[src/rtl/video_fetch_fifo.sv]
// Framebuffer fetch engine for the 1-bpp display path: reads 32-bit words from
// the memory bus into a small FIFO and presents them a byte at a time.
// Each frame restarts at base_addr on the synchronized falling edge of vsync_n.
module video_fetch_fifo #(
  parameter int ADDR_WIDTH  = 30,
  parameter int DEPTH_LOG2  = 4,
  parameter int FRAME_WORDS = 9600
) (
  input  logic                  clk,
  input  logic                  reset_n,
  input  logic [ADDR_WIDTH-1:0] base_addr,
  output logic                  addr_strobe,
  output logic [ADDR_WIDTH-1:0] addr,
  input  logic                  data_ready,
  input  logic [31:0]           data_in,
  input  logic                  vsync_n,
  input  logic                  rd,
  output logic [7:0]            data_out,
  output logic                  underflow
);

  localparam int DEPTH = 1 << DEPTH_LOG2;
  localparam int WL_W  = $clog2(FRAME_WORDS + 1);
  localparam logic [WL_W-1:0] WL_INIT = WL_W'(FRAME_WORDS);

  typedef enum logic [1:0] {S_IDLE, S_REQ, S_DISCARD} state_t;

  state_t                 r_state, w_state_nxt;
  logic                   r_vs_meta, r_vs_sync, r_vs_d;
  logic [ADDR_WIDTH-1:0]  r_fetch_ptr, r_addr;
  logic [WL_W-1:0]        r_words_left;
  logic [31:0]            r_mem [DEPTH];
  logic [DEPTH_LOG2-1:0]  r_wr_ptr, r_rd_ptr;
  logic [DEPTH_LOG2:0]    r_count;
  logic [1:0]             r_byte_idx;
  logic                   r_underflow;
  logic                   w_frame_start, w_issue, w_push, w_pop, w_rd_ok, w_empty;
  logic [31:0]            w_head;

  // vsync_n synchronizer plus edge-detect flop; idle-high so reset never fakes an edge
  always_ff @(posedge clk or negedge reset_n) begin
    if (!reset_n) begin
      r_vs_meta <= 1'b1;
      r_vs_sync <= 1'b1;
      r_vs_d    <= 1'b1;
    end else begin
      r_vs_meta <= vsync_n;
      r_vs_sync <= r_vs_meta;
      r_vs_d    <= r_vs_sync;
    end
  end

  assign w_frame_start = r_vs_d & ~r_vs_sync;
  assign w_empty       = (r_count == '0);
  // A frame start swallows any push or rd landing in the same cycle
  assign w_push        = (r_state == S_REQ) & data_ready & ~w_frame_start;
  assign w_rd_ok       = rd & ~w_empty & ~w_frame_start;
  assign w_pop         = w_rd_ok & (r_byte_idx == 2'd3);

  // Fetch FSM state register
  always_ff @(posedge clk or negedge reset_n) begin
    if (!reset_n) r_state <= S_IDLE;
    else          r_state <= w_state_nxt;
  end

  // Fetch FSM next state; count MSB clear means the FIFO has room for one more word
  always_comb begin
    w_state_nxt = r_state;
    w_issue     = 1'b0;
    case (r_state)
      S_IDLE: begin
        if (!r_count[DEPTH_LOG2] && (r_words_left != '0) && !w_frame_start) begin
          w_state_nxt = S_REQ;
          w_issue     = 1'b1;
        end
      end
      S_REQ: begin
        if (data_ready)         w_state_nxt = S_IDLE;
        else if (w_frame_start) w_state_nxt = S_DISCARD;
      end
      S_DISCARD: begin
        if (data_ready) w_state_nxt = S_IDLE;
      end
      default: w_state_nxt = S_IDLE;
    endcase
  end

  assign addr_strobe = (r_state != S_IDLE);
  assign addr        = r_addr;

  // Request address is latched at issue so a frame restart cannot move an open request
  always_ff @(posedge clk or negedge reset_n) begin
    if (!reset_n)     r_addr <= '0;
    else if (w_issue) r_addr <= r_fetch_ptr;
  end

  // Fetch pointer and frame word budget; reload wins over an accepted word
  always_ff @(posedge clk or negedge reset_n) begin
    if (!reset_n) begin
      r_fetch_ptr  <= '0;
      r_words_left <= '0;
    end else if (w_frame_start) begin
      r_fetch_ptr  <= base_addr;
      r_words_left <= WL_INIT;
    end else if (w_push) begin
      r_fetch_ptr  <= r_fetch_ptr + 1'b1;
      r_words_left <= r_words_left - 1'b1;
    end
  end

  // FIFO storage; no reset needed since count gates every read
  always_ff @(posedge clk) begin
    if (w_push) r_mem[r_wr_ptr] <= data_in;
  end

  // FIFO pointers, occupancy and byte cursor within the head word
  always_ff @(posedge clk or negedge reset_n) begin
    if (!reset_n) begin
      r_wr_ptr   <= '0;
      r_rd_ptr   <= '0;
      r_count    <= '0;
      r_byte_idx <= '0;
    end else if (w_frame_start) begin
      r_wr_ptr   <= '0;
      r_rd_ptr   <= '0;
      r_count    <= '0;
      r_byte_idx <= '0;
    end else begin
      if (w_push)  r_wr_ptr   <= r_wr_ptr + 1'b1;
      if (w_pop)   r_rd_ptr   <= r_rd_ptr + 1'b1;
      if (w_rd_ok) r_byte_idx <= r_byte_idx + 1'b1;
      if (w_push && !w_pop)      r_count <= r_count + 1'b1;
      else if (w_pop && !w_push) r_count <= r_count - 1'b1;
    end
  end

  // One-cycle underflow flag for a rd that found nothing to consume
  always_ff @(posedge clk or negedge reset_n) begin
    if (!reset_n) r_underflow <= 1'b0;
    else          r_underflow <= rd & w_empty & ~w_frame_start;
  end

  assign underflow = r_underflow;
  assign w_head    = r_mem[r_rd_ptr];
  assign data_out  = w_empty ? 8'h00 : w_head[{r_byte_idx, 3'b000} +: 8];

endmodule

[config.mk]
export PLATFORM = ihp-sg13g2
export DESIGN_NAME = video_fetch_fifo
export DESIGN_NICKNAME = d
export VERILOG_FILES = /design/src/rtl/video_fetch_fifo.sv
export SDC_FILE = /design/constraint.sdc
export NUM_CORES = 1
export LEC_CHECK = 0
export ABC_AREA = 1
export CORE_UTILIZATION = 35
export DETAILED_ROUTE_END_ITERATION = 10
export DONT_BUFFER_PORTS = 1
export PLACE_DENSITY = 0.55
export SLEW_MARGIN = 10
export SYNTH_ARGS = -nofsm -noshare
export SYNTH_HDL_FRONTEND = slang
export SYNTH_SLANG_ARGS = --single-unit
[constraint.sdc]
create_clock -name clk -period 4.5 [get_ports clk]
set_input_delay 0.225 -clock clk [delete_from_list [all_inputs] [get_ports clk]]
set_output_delay 0.225 -clock clk [all_outputs]
set_load 0.02 [all_outputs]
## Word-level counts from Yosys, hierarchy flattened

Memory sizes are Yosys's and may differ from the RTL's.
Cells that the tools add are included.

- Bits in registers: 95
- Latch bits: 0
- Bits in writable memories: 512
- Bits in read-only memories: 0
- Input bits: 67
- Output and inout bits: 40
- Word-level logic and storage cells: 78
- Memories: 1

Memories:

| memory | depth | bits a word | rd ports | clocked after memory_dff | wr ports | RTL line | RTL |
|---|---|---|---|---|---|---|---|
| r_mem | 16 | 32 | 1 | 0 | 1 | 32 | `logic [31:0] r_mem [DEPTH];` |

- Add/sub/neg operators: 7
- Multiply operators: 0
- Div/mod/pow operators: 0
- Magnitude comparators: 0
- Equal/unequal tests: 6
- Shifts and indexed selects: 1
- Muxes and demuxes: 23
- Bitwise operators: 11
- Reduce and logical (&&, ||, !) cells: 17

Operators by type and width:

| kind | number |
|---|---|
| 30-bit 2-to-1 mux | 2 |
| 32-bit by 6-bit indexed part select with 8-bit output | 1 |
| 30-bit by 1-bit adder with 30-bit output (second input constant) | 1 |
| 14-bit 2-to-1 mux | 2 |
| 4-bit 2-to-1 mux | 4 |
| 5-bit 2-to-1 mux | 3 |
| 14-bit nonzero test | 1 |
| 14-bit by 1-bit subtractor with 14-bit output (second input constant) | 1 |
| 2-bit 2-to-1 mux | 6 |
| 4-bit by 1-bit adder with 4-bit output (second input constant) | 2 |
| 1-bit bitwise AND | 8 |
| 8-bit 2-to-1 mux | 1 |
| 2-bit nonzero test | 4 |
| 2-bit case mux with 3 select lines | 1 |
| 5-bit by 1-bit adder with 5-bit output (second input constant) | 1 |
| 5-bit logical NOT | 1 |
| 5-bit by 1-bit subtractor with 5-bit output (second input constant) | 1 |
| 2-bit == test (second input constant) | 2 |
| 1-bit logical AND | 4 |
| 1-bit logical NOT | 4 |
| 1-bit 2-to-1 mux | 4 |
| 2-bit inequality test (second input constant) | 2 |
| 3-bit inequality test (second input constant) | 1 |
| 1-bit inverter | 3 |
| other kinds (5) | 5 |

## Longest topological paths before layout

- Depth after elaboration: 9
- Mapped depth: 19
- Mapped depth without buffers: 16

## Worst setup path before layout

No wires, ideal clock.

- Path type: reg-to-reg
- Start: register r_fetch_ptr[1]
- End: register r_fetch_ptr[26]
- Setup time: 0.128 ns
- Arrival time: 1.963 ns
- Data required time: 4.372 ns
- Slack: 2.408 ns
- Cell stages (with the launch flop): 19
- Buffers on the path: 5
- Period minus slack after synthesis: 2.092 ns
- Path through: dfrbpq_1 nand2_2 nor3_2 nand4_1 buf_4 nor3_2 nand4_1 buf_4 nor3_2 nand4_1 buf_4 nor3_2 nand4_1 buf_4 nor3_2 buf_8 nand2_2 xnor2_1 o21ai_1

- Cells in the longest elaborated chain, start to end: 3

RTL lines:

| item | RTL line | RTL |
|---|---|---|
| from (decl) | 30 | `logic [ADDR_WIDTH-1:0] r_fetch_ptr, r_addr;` |
| from (signal assigned) | 103 | `r_fetch_ptr <= base_addr;` |
| from (signal assigned) | 106 | `r_fetch_ptr <= r_fetch_ptr + 1'b1;` |
| 30-bit by 1-bit adder with 30-bit output | 106 |  |
| 30-bit 2-to-1 mux | 105 | `end else if (w_push) begin` |
| 30-bit 2-to-1 mux | 102 | `end else if (w_frame_start) begin` |

Every way passes these cells. The select of a mux whose other input is x is not followed.
A chain may end at the register's enable or synchronous reset.

## Final worst setup path

Ends and elaborated chain as after synthesis.

==> run summary <==
Outcome -> complete, but fails checks
Violated checks -> max-fanout violations
R2R Setup Slk -> 1.61 ns
Number of remaining DRC errors -> 0
Max-fanout violation count -> 1
PortBufs -> 0
Final worst-path cycle share -> 0.643
Clock Pin Slew Worst Setup and Hold Paths -> 0.03 ns
Post-Syn Instances -> 3202
Post-DP HPWL -> 84.3 mm
Max Cap Violations -> 0
Final slew viol count -> 0
Initial Utilization -> 0.352
Worst Path Buf+Inv -> 0
Setup Viol. Count Final -> 0
H-tree lvl count -> 4
Placer congestion estimate -> 0.466
Die Wd -> 418 um
Setup crit end kind -> flop
Number of global-route vias before repair -> 23600
Crit path max-delay family -> simple AND/OR/NAND/NOR gates
Total GRT Usage -> 0.0823
DR WL/cell -> 28.6 um
Min-delay worst type -> input pin to async pin
Synth warn -> 1
Tapcells -> 0
Worst IR Drop VDD -> 0.00921 V
Final ANT Viol Nets -> 0
Crit path required time -> 4.71 ns
Register area -> 29700 um2
Post-Route WL -> 114 mm
Largest net degree at the start of global routing -> 51
Worst-path cell chain -> nand2_2, nor3_2, nand4_1, nor3_2, nand4_1, nor3_2, nand4_1, nor3_2, nand4_1, nor3_2, nand2_2, xnor2_1, o21ai_1
Setup TNS -> 0 ns
Share of cells above drive strength 1 -> 0.0305
Fin. Hold Viols -> 0
WP data arrival -> 3.10 ns
Slowest CP cell -> nand4_1
Worst setup margin -> 1.61 ns
Crit Path Class -> flop to flop
Post-synthesis sequential area ratio -> 0.578
DRT Pass-1 Iters -> 5
Nets -> 4028
Commonest non-fill, non-tap cell in the layout -> nand2_1
Slew @ Worst Pin -> 0.664 ns
Clock Latency Late Sink -> 0.34 ns
TritonCTS clock tree -> built
Most frequent cell on the critical path -> nor3_2
Clock skew -> 0.00903 ns
DIE HEIGHT -> 418 um
Initial DRC count -> 1089
PwrDens -> 279 nW/um2
Yosys cell types -> 31
Clock Path Buffers -> 3
Std-Cell Rows -> 101
Total setup buffers inserted after CTS -> 0
RSZ-0062 raised after global routing -> no
DIE AREA -> 175000 um2
GR Overflow Total -> 0
Startpoint Class -> flop
FMAX -> 346 MHz
Vias per cell -> 5.88
Inserted Diodes -> 0
Max incr delay on CP -> 0.35 ns
Total CTS buffers -> 93
Pleak -> 5620 nW
Flops & latches, synth -> 607
CTS root buf -> buf_16
Synth-to-Final Area Change -> 18.6%
Initial antenna violation count -> 1
First-pass GRT wire length -> 169 mm
Fillers -> 9017
Via Count -> 23300
Area of the multi-input gates -> 19000 um2
Pre-CTS setup slack -> 1.68 ns
Slew HR -> 0.735
Io pins -> 107
Netlist Area Pre-Place -> 51500 um2
Min Clock Period, post-route -> 2.89 ns
Worst Hold Slack -> 0.00330 ns
Avg Cell Area, Syn -> 16.1 um2
Clock sinks -> 607
Most frequent cells in the layout -> nand2_1, dfrbpq_1, o21ai_1
Critical path peak fanout -> 7
Core area -> 146000 um2
==> kinds of logic after synthesis <==
family / synth area share
buffers and inverters: 0.0524
multiplexers: 0.00250
flip-flops: 0.578
XOR/XNOR: 0.00423
AND/OR/NAND/NOR: 0.222
AO/OA/AOI/OAI: 0.141
other: 0.000141
==> cells in the mapped netlist (all sizes together) <==
master	instances	area, um2
xor2	1	14.5
and3	3	38.1
nor2	42	312
nor3	18	207
nand3	338	3070
and2	7	63.5
nor4	3	32.7
buf	275	2050
dfrbpq	607	29700
nand4	11	120
nand2	717	5210
inv	116	644
o21ai	574	5210
tiehi	1	7.26
nand3b	4	50.8
a21o	3	38.1
a22oi	74	803
xnor2	14	203
mux2	7	129
nor2b	5	45.4
a21oi	132	1200
a221oi	1	14.5
nand2b	249	2260
==> flip-flops by register name, indices dropped and copies added (netlist names) <==
register	cells
r_words_left	14
r_vs_d	1
underflow	1
addr	30
r_vs_sync	1
r_byte_idx	2
r_state	2
r_count	5
r_rd_ptr	4
r_mem	512
r_wr_ptr	4
r_vs_meta	1
r_fetch_ptr	30
==> where the power goes <==
group	total, mW	internal [mW]	switching (mW)
Clock	4.79	3.13	1.65
Combinational	3.19	1.11	2.08
Sequential	9.03	8.62	0.412
==> worst register-to-register path, delay by kind of cell (launching register included) <==
kind	cells	stage delay [ns]
and+or+nand+nor	11	2.37
DFF	1	0.20
xor gates and xnor gates	1	0.11
AOI/OAI and AO/OA	1	0.07
==> area by class of cell <==
| type | count | area share |
|---|---|---|
| clock buffers | 97 | 0.0721 |
| clock inverters | 1 | 0.0000892 |
| inverters | 116 | 0.0106 |
| multi-input cells | 2203 | 0.312 |
| flip-flops and latches | 607 | 0.487 |
| tie cells | 512 | 0.0609 |
| repair buffers | 428 | 0.0576 |
==> path summary, 6_finish.rpt <==
check                               start               to  cells after the start
min                               reset_n  r_fetch_ptr[24]                      0
min reg2reg                     r_vs_meta        r_vs_sync                      0
min in group clk              data_in[18]     r_mem[5][18]                      2
max reg2reg                r_fetch_ptr[1]  r_fetch_ptr[26]                     13
max in group asynchronous         reset_n         addr[27]                      5
max                        r_fetch_ptr[1]  r_fetch_ptr[26]                     13
==> through the flow <==
stage               area, um2  std cells  total power, mW  utilization
finish                  61000       3964             17.0        0.417
global route            61000       3964             17.7        0.417
CTS                     61000       3954             17.1        0.417
detailed placement      55800       3812             12.3        0.382
global placement        55800       3812             12.2        0.382
floorplan               55200       3713             11.1            -
==> layer usage <==
layer	track usage	wire, um	vias up
Metal5	0	28	-
Metal4	0	2720	4
Metal3	0.143	53900	353
Metal2	0.190	57000	10800
Metal1	-	-	12200
==> what timing repair did <==
action / in CTS / in global routing
resized for setup: 0 / 0
hold buffers: 44 / 0
endpoints found under the setup margin: 0 / 0
hold endpoints to repair: 94 / 0
No activity file was read; power rests on OpenSTA's default activity.
